**src/rtl/seven_seg_scan_pkg.sv**
```systemverilog
// Shared constants and BCD segment table for the four-digit seven-segment scanner.
// Segment codes are active-low gfedcba; bit 7 of the full seg bus is the decimal point.
package seven_seg_pkg;
   localparam int          NUM_DIGITS = 4;
   localparam logic [7:0]  SEG_OFF    = 8'hFF;
   localparam logic [3:0]  AN_OFF     = 4'hF;

   function automatic logic [6:0] bcd_decode(input logic [3:0] nib);
      logic [6:0] code;
      code = 7'b1111111;
      case (nib)
         4'd0: code = 7'b1000000;
         4'd1: code = 7'b1111001;
         4'd2: code = 7'b0100100;
         4'd3: code = 7'b0110000;
         4'd4: code = 7'b0011001;
         4'd5: code = 7'b0010010;
         4'd6: code = 7'b0000010;
         4'd7: code = 7'b1111000;
         4'd8: code = 7'b0000000;
         4'd9: code = 7'b0010000;
         default: code = 7'b1111111;
      endcase
      return code;
   endfunction
endpackage

```
**src/rtl/seven_seg_scan_if.sv**
```systemverilog
// Display bus: digit/control inputs from the counter side, active-low seg/an to the board.
// master = digit source, slave = scan driver.
interface seven_seg_scan_if;
   import seven_seg_pkg::*;
   logic [4*NUM_DIGITS-1:0] digits;
   logic [NUM_DIGITS-1:0]   dp_en;
   logic [NUM_DIGITS-1:0]   blank;
   logic [NUM_DIGITS-1:0]   blink_en;
   logic [7:0]              seg;
   logic [NUM_DIGITS-1:0]   an;

   modport master (output digits, dp_en, blank, blink_en, input seg, an);
   modport slave  (input digits, dp_en, blank, blink_en, output seg, an);
endinterface

```
**src/rtl/seven_seg_scan_bcd_to_seg.sv**
```systemverilog
// Combinational BCD nibble to active-low gfedcba decoder; codes 10-15 are dark.
// Zero latency, no flow control.
module bcd_to_seg
   import seven_seg_pkg::*;
(
   input  logic [3:0] nib_i,
   output logic [6:0] seg_o
);
   assign seg_o = bcd_decode(nib_i);
endmodule

```
**src/rtl/seven_seg_scan.sv**
```systemverilog
// Four-digit time-multiplexed seven-segment driver with anode guard and per-digit blink.
// Registered outputs, one cycle from inputs; free-running, no backpressure.
module seven_seg_scan
   import seven_seg_pkg::*;
#(
   parameter int REFRESH_DIV = 100000,
   parameter int GUARD       = 2,
   parameter int BLINK_DIV   = 25000000
) (
   input  logic              clk,
   input  logic              rst,
   seven_seg_scan_if.slave   disp
);
   localparam int CNT_W = (REFRESH_DIV > 1) ? $clog2(REFRESH_DIV) : 1;
   localparam int BLK_W = (BLINK_DIV > 1) ? $clog2(BLINK_DIV) : 1;
   localparam logic [CNT_W-1:0] CNT_LAST = CNT_W'(REFRESH_DIV - 1);
   localparam logic [CNT_W-1:0] GUARD_C  = CNT_W'(GUARD);
   localparam logic [BLK_W-1:0] BLK_LAST = BLK_W'(BLINK_DIV - 1);

   logic [CNT_W-1:0] cnt_q, cnt_d;
   logic [1:0]       idx_q, idx_d;
   logic [BLK_W-1:0] blk_q, blk_d;
   logic             phase_q, phase_d;
   logic [7:0]       seg_q, seg_d;
   logic [3:0]       an_q, an_d;

   logic [3:0] nib;
   logic [6:0] seg7;
   logic       dark;

   assign nib  = disp.digits[{idx_q, 2'b00} +: 4];
   assign dark = disp.blank[idx_q] | (disp.blink_en[idx_q] & ~phase_q);

   bcd_to_seg u_dec (
      .nib_i (nib),
      .seg_o (seg7)
   );

   always_comb begin
      cnt_d   = cnt_q + CNT_W'(1);
      idx_d   = idx_q;
      blk_d   = blk_q + BLK_W'(1);
      phase_d = phase_q;
      an_d    = AN_OFF;
      seg_d   = SEG_OFF;
      // Slot wrap and blink wrap are independent and may coincide.
      if (cnt_q == CNT_LAST) begin
         cnt_d = '0;
         idx_d = idx_q + 2'd1;
      end
      if (blk_q == BLK_LAST) begin
         blk_d   = '0;
         phase_d = ~phase_q;
      end
      if ((cnt_q >= GUARD_C) && !dark) begin
         an_d  = ~(4'b0001 << idx_q);
         seg_d = {~disp.dp_en[idx_q], seg7};
      end
   end

   always_ff @(posedge clk) begin
      if (rst) begin
         cnt_q   <= '0;
         idx_q   <= '0;
         blk_q   <= '0;
         phase_q <= 1'b1;
         seg_q   <= SEG_OFF;
         an_q    <= AN_OFF;
      end else begin
         cnt_q   <= cnt_d;
         idx_q   <= idx_d;
         blk_q   <= blk_d;
         phase_q <= phase_d;
         seg_q   <= seg_d;
         an_q    <= an_d;
      end
   end

   assign disp.seg = seg_q;
   assign disp.an  = an_q;
endmodule

```
**src/flat_wrapper.sv**
```systemverilog
// flat-port wrapper written by rule: the top's interface ports become plain ports
module seven_seg_scan_flat import seven_seg_pkg::*;
#(
   parameter int REFRESH_DIV = 100000,
   parameter int GUARD       = 2,
   parameter int BLINK_DIV   = 25000000
)
  (clk, rst, disp_digits, disp_dp_en, disp_blank, disp_blink_en, disp_seg, disp_an);
  seven_seg_scan_if disp_i ();
  input  logic clk;
  input  logic rst;
  input wire logic [$bits(disp_i.digits)-1:0] disp_digits;
  input wire logic [$bits(disp_i.dp_en)-1:0] disp_dp_en;
  input wire logic [$bits(disp_i.blank)-1:0] disp_blank;
  input wire logic [$bits(disp_i.blink_en)-1:0] disp_blink_en;
  output wire logic [$bits(disp_i.seg)-1:0] disp_seg;
  output wire logic [$bits(disp_i.an)-1:0] disp_an;
  assign disp_i.digits = disp_digits;
  assign disp_i.dp_en = disp_dp_en;
  assign disp_i.blank = disp_blank;
  assign disp_i.blink_en = disp_blink_en;
  assign disp_seg = disp_i.seg;
  assign disp_an = disp_i.an;
  seven_seg_scan #(.REFRESH_DIV(REFRESH_DIV), .GUARD(GUARD), .BLINK_DIV(BLINK_DIV)) u_core (.clk(clk), .rst(rst), .disp(disp_i));
endmodule
```
**config.mk**
```make
export PLATFORM = asap7
export DESIGN_NAME = seven_seg_scan_flat
export DESIGN_NICKNAME = d
export VERILOG_FILES = /design/src/rtl/seven_seg_scan_pkg.sv /design/src/rtl/seven_seg_scan_if.sv /design/src/rtl/seven_seg_scan_bcd_to_seg.sv /design/src/rtl/seven_seg_scan.sv /design/src/flat_wrapper.sv
export SDC_FILE = /design/constraint.sdc
export NUM_CORES = 1
export LEC_CHECK = 0
export ABC_AREA = 1
export BUFFER_PORTS_ARGS = -buffer_cell BUFx2_ASAP7_75t_R
export CAP_MARGIN = 10
export CORE_MARGIN = 2
export CORE_UTILIZATION = 61
export CORNER = BC
export CTS_BUF_LIST = BUFx2_ASAP7_75t_R
export DETAILED_ROUTE_END_ITERATION = 12
export PLACE_DENSITY_LB_ADDON = 0.1
export SLEW_MARGIN = 20
export SYNTH_ARGS = -nofsm -noshare
export SYNTH_HDL_FRONTEND = slang
export SYNTH_SLANG_ARGS = --single-unit
```
**constraint.sdc**
```tcl
# times in ps, capacitances in fF
create_clock -name clk -period 201 [get_ports clk]
set_input_delay 50.25 -clock clk [delete_from_list [all_inputs] [get_ports clk]]
set_output_delay 50.25 -clock clk [all_outputs]
set_load 1 [all_outputs]
```
==> results of run 1 <==
[metrics by stage]
stage          hold slack, ps  std cells  power [mW]   util  area (um2)
2_1_floorplan            43.5        421       0.513      -        53.6
3_3_place_gp             45.9        535       0.532  0.685        58.4
3_5_place_dp             46.4        535       0.532  0.685        58.4
4_1_cts                  14.7        550       0.753  0.697        59.4
5_1_grt                  12.0        554       0.774  0.702        59.9
6_report                 15.8        554       0.752  0.702        59.9
[cell type report]
type / count / area (um2)
clock buffer: 10 / 0.729
clock inverter: 5 / 0.321
fill: 467 / 25.4
inverter: 56 / 2.60
multi-input combinational: 296 / 32.6
sequential: 57 / 16.6
tap: 68 / 1.98
timing repair buffer: 62 / 5.00
[registers in the layout (all words and copies together) (netlist names)]
register / flops
u_core.idx_q: 2
u_core.cnt_q: 17
u_core.blk_q: 25
u_core.disp.seg: 8
u_core.phase_q: 1
u_core.disp.an: 4
[critical path: cells and delay by family (launching register included)]
kind | cells | cell delay, ps
buffers and inverters | 2 | 45
AO/OA/AOI/OAI | 1 | 14
flip-flops | 1 | 48
AND/OR/NAND/NOR | 4 | 70
[power breakdown]
group	internal (mW)	switching (mW)	total, mW
Combinational	0.0330	0.0464	0.0795
Sequential	0.431	0.00431	0.435
Clock	0.0749	0.162	0.237
Total	0.539	0.213	0.752
[kinds of logic after synthesis]
family          synth area share
xor+xnor                  0.0481
flops                      0.310
simple gates               0.435
compound gates             0.124
buf+inv                   0.0824
[repair_timing]
action / in CTS / in global routing
endpoints found under the setup margin: 0 / 7
setup buffers: 0 / 4
hold buffers: 0 / 0
gates resized for setup: 0 / 1
[path summary, 6_finish.rpt]
check	startpoint	to	slack, ps	cells after the start
max	u_core.blk_q[0]	u_core.blk_q[19]	10	7
min	rst	u_core.idx_q[0]	16	2
max reg2reg	u_core.blk_q[0]	u_core.blk_q[19]	10	7
min reg2reg	u_core.phase_q	u_core.phase_q	47	2
[per-layer routing]
layer,vias up,track usage
M2,1778,0.131
M6,0,0
M5,0,0.0169
M3,128,0.126
M4,29,0.0320
M7,-,0
M1,1456,-
[layout by cell type (no fill, tap or decap), drive strengths merged]
| cell | synthesis | final |
|---|---|---|
| AO22 | 1 | 1 |
| AOI22 | 1 | 1 |
| XOR2 | 8 | 8 |
| NOR2 | 79 | 79 |
| OR2 | 2 | 2 |
| AOI21 | 23 | 23 |
| BUF | 12 | 72 |
| OA21 | 4 | 4 |
| NAND3 | 7 | 7 |
| OR4 | 12 | 12 |
| AND3 | 8 | 8 |
| AO21 | 1 | 1 |
| AND4 | 14 | 14 |
| DFFHQN | 57 | 57 |
| NOR3 | 10 | 10 |
| NAND2 | 78 | 78 |
| AOI211 | 1 | 1 |
| XNOR2 | 8 | 8 |
| INV | 56 | 61 |
| OA211 | 2 | 2 |
| AND2 | 12 | 12 |
| AO31 | 1 | 1 |
| OAI21 | 22 | 22 |
| OR3 | 2 | 2 |
==> flow_summary.yaml, run 1 <==
setup_path:
  end_kind: "flip-flop"
  cp.required_ps: 244
  max_stage_delay_ps: 48
  cp-start-kind: "flip-flop"
  critPathArrivalTime_ps: 234
  slowest_stage: "DFFHQNx1"
  criticalPathCategory: "reg -> reg"
  critPathMaxFanout: 16
  cp_cell_sequence: "NOR2x2, BUFx3, AND4x2, NAND2x2, OAI21x1, BUFx6f, NOR3x1"
sta:
  rsz0062_at_grt: "false"
  fin_worst_skew_ps: 4.23
  hold_viol_final: 0
  fmax_mhz: 5240
  final_max_slew_viol_count: 0
  setup_viol: 0
  period_needed_ps: 191
  fin_setup_tns_ps: 0
  tightest_slew_ps: 50.6
  setup_slack_ps: 9.99
  maxSlewHeadroom: 0.842
  fin_crit_sh: 0.950
pwr:
  p_leak_nw: 37.2
  peakVddDrop_mv: 3.92
  powerDensity_mw_per_mm2: 12600
yosys:
  yosysSeqAreaShare: 0.310
  yosys_warnings: 2
  synth_ff_type: "DFFHQNx1"
  synth_top_area_cell: "DFFHQNx1"
  synth_cell_types: 38
  netlist_instances: 421
  synth_common_cells: "NAND2x1 (75), DFFHQNx1 (57), NOR2x1 (54)"
  syn-num-nets: 451
  async_reset_ff_frac: 0
  synth_area_um2: 53.6
  ys_ff_latch: 57
  synth_top_area_share: 0.310
  postSynthAreaPerCell_um2: 0.127
  yosysMostFrequentCell: "NAND2x1"
  synth_area_leaders: "DFFHQNx1 (31%), NAND2x1 (12%), NOR2x1 (8.8%)"
placement:
  gp_congestion: 0.549
  io_buffers: 41
  dpl.hpwl_um: 719
  dpl_worst_slack_ps: 5.89
routing:
  drt_iter0_markers: 56
  avgRoutedWirePerCell_um: 1.56
  m4_wirelength_um: 84
  avgViaCountPerCell: 6.12
  vias: 3391
  wl_m3_um: 420
  dr.pass1.iters: 2
  top_layer_used: "M5"
  drc: 0
  wirelength_um: 862
  m2_length_um: 337
  ant_nets: 0
global_route:
  grt_pass1_vias: 3317
  overflow: 0
  grt_pass1_wl_um: 1490
  grt_use_total: 0.0628
  grt_max_degree: 17
clock_tree:
  clk_pin_slew_ps: 24
  cts.path.max_buffers: 2
  clock_sink_count: 57
  cts_tree: "built"
  cts_inserted_buffers: 9
  clock_latency_ps: 46
  htreeDepth: 3
  root_buffer: "BUFx2"
worst_hold_path:
  min_path_type: "in -> reg"
die:
  core_um2: 85.3
  pin_count: 42
  die_y_um: 13.4
  dieArea_um2: 179
  start_util: 0.629
  die_w_um: 13.4
  num_rows: 34
cells_and_area:
  antenna_cells: 0
  drive_gt1_frac: 0.323
  layout.nets: 512
  syn_to_final_growth_pct: 11.6
status:
  status: "finished clean"
job:
  timing.max_cap.violations: 0
No activity file was read; power rests on OpenSTA's default activity.
==> run 2: changes to the inputs <==
--- a/config.mk
+++ b/config.mk
@@ -12,9 +12,12 @@
 export CORE_UTILIZATION = 61
 export CORNER = BC
 export CTS_BUF_LIST = BUFx2_ASAP7_75t_R
+export CTS_CLUSTER_DIAMETER = 25
 export DETAILED_ROUTE_END_ITERATION = 12
 export PLACE_DENSITY_LB_ADDON = 0.1
 export SLEW_MARGIN = 20
 export SYNTH_ARGS = -nofsm -noshare
 export SYNTH_HDL_FRONTEND = slang
+export SYNTH_HIERARCHICAL = 1
+export SYNTH_MINIMUM_KEEP_SIZE = 0
 export SYNTH_SLANG_ARGS = --single-unit
==> run 2 against run 1 <==
  * The run now ends with negative setup slack unresolved
  * Worst hold slack gained 4.0 ps
  * Cell count unchanged
  * Synthesized cell count shrank 4.0%
  * Synthesized area fell by 7.1%
  * Total power grew 1.1%
  * Via count down 2.0%
  * Fmax is 7.2% lower
  * Clock skew is 0.50 ps lower
  * Sequential power about the same
  * First-iteration DRC count grew 14%
  * Clock power up 2%
==> flow_summary.yaml, run 2 <==
setup_path:
  critPathMaxFanout: 6
  crit_family: "flip-flops"
  cp-start-kind: "flip-flop"
  critPathArrivalTime_ps: 239
  crit_buf_inv: 4
  slowest_stage: "DFFHQNx2"
  reg2reg_to: "u_core/disp.seg[2]"
  end_kind: "flip-flop"
  cp.required_ps: 234
  ff2ff_path_depth: 10
  criticalPathCategory: "reg -> reg"
  r2r_start: "u_core/idx_q[0]"
  max_stage_delay_ps: 51
  reg2reg_slack_ps: -5
  cp_cell_sequence: "BUFx6f, NOR2x2, AO22x1, AO221x2, INVx3, NOR2x2, INVx1, AND3x1, INVx1, NAND2x1"
worst_hold_path:
  hold_path_startpoint: "rst"
  hold_depth: 2
  min_to: "u_core/idx_q[1]"
  min_path_type: "in -> reg"
die:
  core_um2: 77.4
  num_rows: 32
  dieArea_um2: 170
  die_y_um: 13.0
  start_util: 0.643
  die_w_um: 13.0
  pin_count: 42
yosys:
  syn-num-nets: 434
  netlist_instances: 404
  synth_cell_types: 33
  yosysMostFrequentCell: "NOR2x1"
  synth_ff_type: "DFFHQNx1"
  yosysSeqAreaShare: 0.334
  synth_top_area_share: 0.334
  yosys_warnings: 34
  async_reset_ff_frac: 0
  synth_top_area_cell: "DFFHQNx1"
  synth_area_um2: 49.8
  synth_area_leaders: "DFFHQNx1 (33%), NOR2x1 (12%), NAND2x1 (8.3%)"
  postSynthAreaPerCell_um2: 0.123
  synth_common_cells: "NOR2x1 (66), INVx1 (63), DFFHQNx1 (57)"
  ys_ff_latch: 57
sta:
  whs_ps: 19.7
  tightest_slew_ps: 53.2
  fin_crit_sh: 1.02
  fmax_mhz: 4860
  rsz0062_at_grt: "true"
  setup_viol: 5
  fin_worst_skew_ps: 3.73
  setup_slack_ps: -4.94
  maxSlewHeadroom: 0.834
  final_max_slew_viol_count: 0
  hold_viol_final: 0
  period_needed_ps: 206
routing:
  dr.pass1.iters: 3
  m2_length_um: 314
  vias: 3322
  m4_wirelength_um: 46
  drt_iter0_markers: 64
  wirelength_um: 807
  wl_m3_um: 390
  avgViaCountPerCell: 6.00
  ant_nets: 0
  drc: 0
  avgRoutedWirePerCell_um: 1.46
clock_tree:
  clock_latency_ps: 44
  clk_pin_slew_ps: 23
  cts_inserted_buffers: 9
  root_buffer: "BUFx2"
  clock_sink_count: 57
  htreeDepth: 3
  cts_tree: "built"
  cts.path.max_buffers: 2
cells_and_area:
  top_register: "u_core/blk_q"
  antenna_cells: 0
  final_cell_mix: "NOR2x1 (62), INVx1 (60), DFFHQNx1 (55)"
  drive_gt1_frac: 0.361
  syn_to_final_growth_pct: 18.2
  layout.nets: 515
  final_util: 0.760
  layout_commonest_cell: "NOR2x1"
  largest_reg_flops: 25
placement:
  dpl.hpwl_um: 637
  io_buffers: 41
  gp_congestion: 0.569
global_route:
  grt_pass1_wl_um: 1360
  grt_pass1_vias: 3244
  grt_use_total: 0.0607
  grt_max_degree: 17
  overflow: 0
pwr:
  powerDensity_mw_per_mm2: 12900
  p_leak_nw: 38.2
  peakVddDrop_mv: 4.09
status:
  status: "complete, but fails checks"
  failed_checks: "negative setup slack"
job:
  timing.max_cap.violations: 0
run 2: changes by cell type in the layout (fill, tap and decap cells not counted), moves of 5 or more:
cell     delta
NOR2x1      +8
AO21x1      +5
NAND2x1    -28
NOR2x2     -17
AND4x1      -5
AOI21x1     -7
BUFx3      +12
AND2x2      +9
XOR2x2      +9
INVx1       +9
AO22x1      +6
OR4x1       -5
run 2: per-stage QoR:
stage / instance area (um2) / setup slack, ps / setup TNS (ps) / power [mW] / cells
2_1_floorplan: 49.9 / -9.56 / -28.6 / 0.510 / 404
3_3_place_gp: 56.2 / -6.42 / -22.0 / 0.530 / 526
3_5_place_dp: 56.2 / -11.4 / -51.1 / 0.531 / 526
4_1_cts: 58.5 / -3.97 / -12.2 / 0.762 / 551
5_1_grt: 58.8 / -11.3 / -51.7 / 0.782 / 554
6_report: 58.8 / -4.94 / -18.8 / 0.760 / 554
run 2: how the worst max path moves through the flow:
stage                          startpoint                  to  slack, ps  cells after the start
after floorplan           u_core/idx_q[1]  u_core/disp.seg[2]        -10                      9
after global placement    u_core/idx_q[1]  u_core/disp.seg[3]         -6                     10
after detailed placement  u_core/idx_q[1]  u_core/disp.seg[3]        -11                     10
after CTS                 u_core/idx_q[0]  u_core/disp.seg[3]         -4                      9
after global routing      u_core/idx_q[0]  u_core/disp.seg[3]        -11                     11
final                     u_core/idx_q[0]  u_core/disp.seg[2]         -5                     10
run 2: area by class of cell:
| class | instances | area, um2 |
|---|---|---|
| clock buffers | 12 | 0.875 |
| flip-flops and latches | 57 | 16.7 |
| clock inverters | 4 | 0.248 |
| repair buffers | 76 | 6.31 |
| multi-input cells | 271 | 29.6 |
| inverters | 70 | 3.25 |
| well taps | 64 | 1.87 |
| fillers | 402 | 18.6 |
run 2: cell families after synthesis:
group                     after synthesis  share of synthesized area
and+or+nand+nor                       190                      0.375
buffers and inverters                  76                     0.0779
DFF                                    57                      0.334
AOI/OAI and AO/OA                      56                      0.133
xor gates and xnor gates               25                     0.0808
run 2: routing by layer:
layer  global-route usage  up-vias  part of all wire
M7                      0        -                 0
M6                      0        0                 0
M5                 0.0352        0             0.071
M4                 0.0140       46             0.057
M3                  0.121      114              0.48
M2                  0.126     1737              0.39
M1                      -     1425                 -
run 2: repair_timing:
action	CTS	global route
resized for setup	10	1
setup endpoints to repair	7	7
hold buffers	0	0
pin swaps	9	2
setup buffers	9	3
run 2: power by group:
group | switching [mW] | internal (mW) | total, mW
Clock | 0.156 | 0.0852 | 0.242
Combinational | 0.0410 | 0.0412 | 0.0822
Sequential | 0.00507 | 0.431 | 0.436
Total | 0.202 | 0.558 | 0.760
==> run 3: changes to the inputs <==
--- a/config.mk
+++ b/config.mk
@@ -14,7 +14,7 @@
 export CTS_BUF_LIST = BUFx2_ASAP7_75t_R
 export CTS_CLUSTER_DIAMETER = 25
 export DETAILED_ROUTE_END_ITERATION = 12
-export PLACE_DENSITY_LB_ADDON = 0.1
+export PLACE_DENSITY_LB_ADDON = 0.12
 export SLEW_MARGIN = 20
 export SYNTH_ARGS = -nofsm -noshare
 export SYNTH_HDL_FRONTEND = slang
==> run 3 against run 2 <==
  * The flow still finishes with violations (negative setup slack)
  * Largest cell class unchanged
  * Worst setup slack lost 3.9 ps
  * Highest routed layer unchanged
  * Global-route usage grew 0.089 points
  * Core utilization shrank 1.1 points
  * Critical endpoint is now u_core/disp.seg[3]
  * Critical path depth shrank 1
  * Total power shrank 1.7%
  * Cell count shrank 0.90%
  * Via count shrank 1.5%
==> flow_summary.yaml, run 3 (synthesis results as in run 2) <==
die:
  num_rows: 32
  die_w_um: 13.0
  start_util: 0.643
  core_um2: 77.4
  pin_count: 42
  dieArea_um2: 170
  die_y_um: 13.0
clock_tree:
  root_buffer: "BUFx2"
  cts_tree: "built"
  cts.path.max_buffers: 2
  clk_pin_slew_ps: 23
  htreeDepth: 3
  cts-hold-fix-buffers: 0
  clock_sink_count: 57
  cts_inserted_buffers: 9
  clock_latency_ps: 45
routing:
  avgRoutedWirePerCell_um: 1.47
  drc: 0
  avgViaCountPerCell: 5.96
  wirelength_um: 807
  m4_wirelength_um: 41
  dr.pass1.iters: 4
  m2_length_um: 316
  drt_iter0_markers: 51
  wl_m3_um: 393
  ant_nets: 0
  vias: 3272
setup_path:
  reg2reg_to: "u_core/disp.seg[3]"
  critPathMaxFanout: 7
  crit_buf_inv: 2
  max_stage_delay_ps: 54
  slowest_stage: "DFFHQNx2"
  ff2ff_path_depth: 9
  criticalPathCategory: "reg -> reg"
  critPathArrivalTime_ps: 242
  cp-start-kind: "flip-flop"
  r2r_start: "u_core/idx_q[0]"
  reg2reg_slack_ps: -9
  cp.required_ps: 233
  cpMostUsedCell: "NAND2x1"
  crit_family: "compound AO/OA/AOI/OAI gates"
  cp_cell_sequence: "INVx2, NOR2x2, AO22x1, AO221x2, XNOR2x2, NAND2x1, NAND2x1, INVx1, NAND2x1"
  end_kind: "flip-flop"
cells_and_area:
  top_register: "u_core/blk_q"
  antenna_cells: 0
  drive_gt1_frac: 0.346
  final_cells: 549
  final_cell_mix: "NOR2x1 (64), INVx1 (61), DFFHQNx1 (55)"
  largest_reg_flops: 25
  final.fill_count: 417
  layout_commonest_cell: "NOR2x1"
  layout.nets: 511
  syn_to_final_growth_pct: 16.5
worst_hold_path:
  hold_depth: 2
  min_to: "u_core/idx_q[0]"
  min_path_type: "in -> reg"
  hold_path_startpoint: "rst"
sta:
  hold_viol_final: 0
  fin_worst_skew_ps: 4.08
  setup_viol: 4
  maxSlewHeadroom: 0.838
  rsz0062_at_grt: "true"
  setup_slack_ps: -8.83
  final_max_slew_viol_count: 0
  fin_setup_tns_ps: -25.9
  period_needed_ps: 210
  fmax_mhz: 4770
  fin_crit_sh: 1.04
  tightest_slew_ps: 51.9
global_route:
  grt_pass1_vias: 3290
  overflow: 0
  grt_pass1_wl_um: 1380
  grt_use_total: 0.0616
  grt_max_degree: 17
pwr:
  peakVddDrop_mv: 3.72
  p_leak_nw: 37.4
  powerDensity_mw_per_mm2: 12900
status:
  failed_checks: "negative setup slack"
  status: "complete, but fails checks"
placement:
  gp_congestion: 0.580
  dpl.hpwl_um: 659
  io_buffers: 41
  dp_cells: 530
job:
  timing.max_cap.violations: 0
run 3: cell count changes in the layout (fill, tap and decap cells not counted), sizes merged:
cell / previous run / this run
BUF: 88 / 82
INV: 74 / 75
run 3: worst max path at each step:
| stage | startpoint | end | slack [ps] | depth (start not counted) |
|---|---|---|---|---|
| after floorplan | u_core/idx_q[1] | u_core/disp.seg[2] | -10 | 9 |
| after global placement | u_core/idx_q[1] | u_core/disp.seg[0] | -6 | 10 |
| after detailed placement | u_core/idx_q[0] | u_core/disp.seg[0] | -12 | 11 |
| after CTS | u_core/idx_q[0] | u_core/disp.seg[3] | -7 | 11 |
| after global routing | u_core/idx_q[0] | u_core/disp.seg[0] | -12 | 9 |
| final | u_core/idx_q[0] | u_core/disp.seg[3] | -9 | 9 |
run 3: layout make-up:
type                            instances  area [um2]  share of cell area
Multi-Input combinational cell        271        29.5               0.508
Tap cell                               64        1.87              0.0322
Sequential cell                        57        16.7               0.287
Clock inverter                          5       0.306             0.00528
Timing Repair Buffer                   72        5.76              0.0993
Inverter                               70        3.24              0.0558
Clock buffer                           10       0.729              0.0126
run 3: repair_timing:
action | 4_1_cts | 5_1_grt
pin swaps | 4 | 7
setup buffers | 3 | 1
setup endpoints to repair | 6 | 7
gates resized for setup | 3 | 1
run 3: report_power, final:
group	internal (mW)	total, mW	switching, mW
Clock	0.0743	0.232	0.158
Sequential	0.431	0.436	0.00501
Combinational	0.0390	0.0789	0.0399
run 3: metal layers:
metal  up-vias  part of all wire  track usage
M3         104              0.49        0.123
M1        1417                 -            -
M4          44             0.051       0.0152
M7           -                 0            0
M5           0             0.069       0.0347
M6           0                 0            0
M2        1707              0.39        0.128
run 3: stage by stage:
step	hold WS, ps	util	cell area (um2)	setup WS (ps)	total power [mW]
2_1_floorplan	39.8	-	49.9	-9.56	0.510
3_3_place_gp	41.0	0.730	56.5	-5.66	0.530
3_5_place_dp	42.3	0.730	56.5	-12.2	0.531
4_1_cts	18.4	0.747	57.9	-6.58	0.750
5_1_grt	18.1	0.749	58.0	-12.4	0.769
6_report	20.0	0.749	58.0	-8.83	0.748
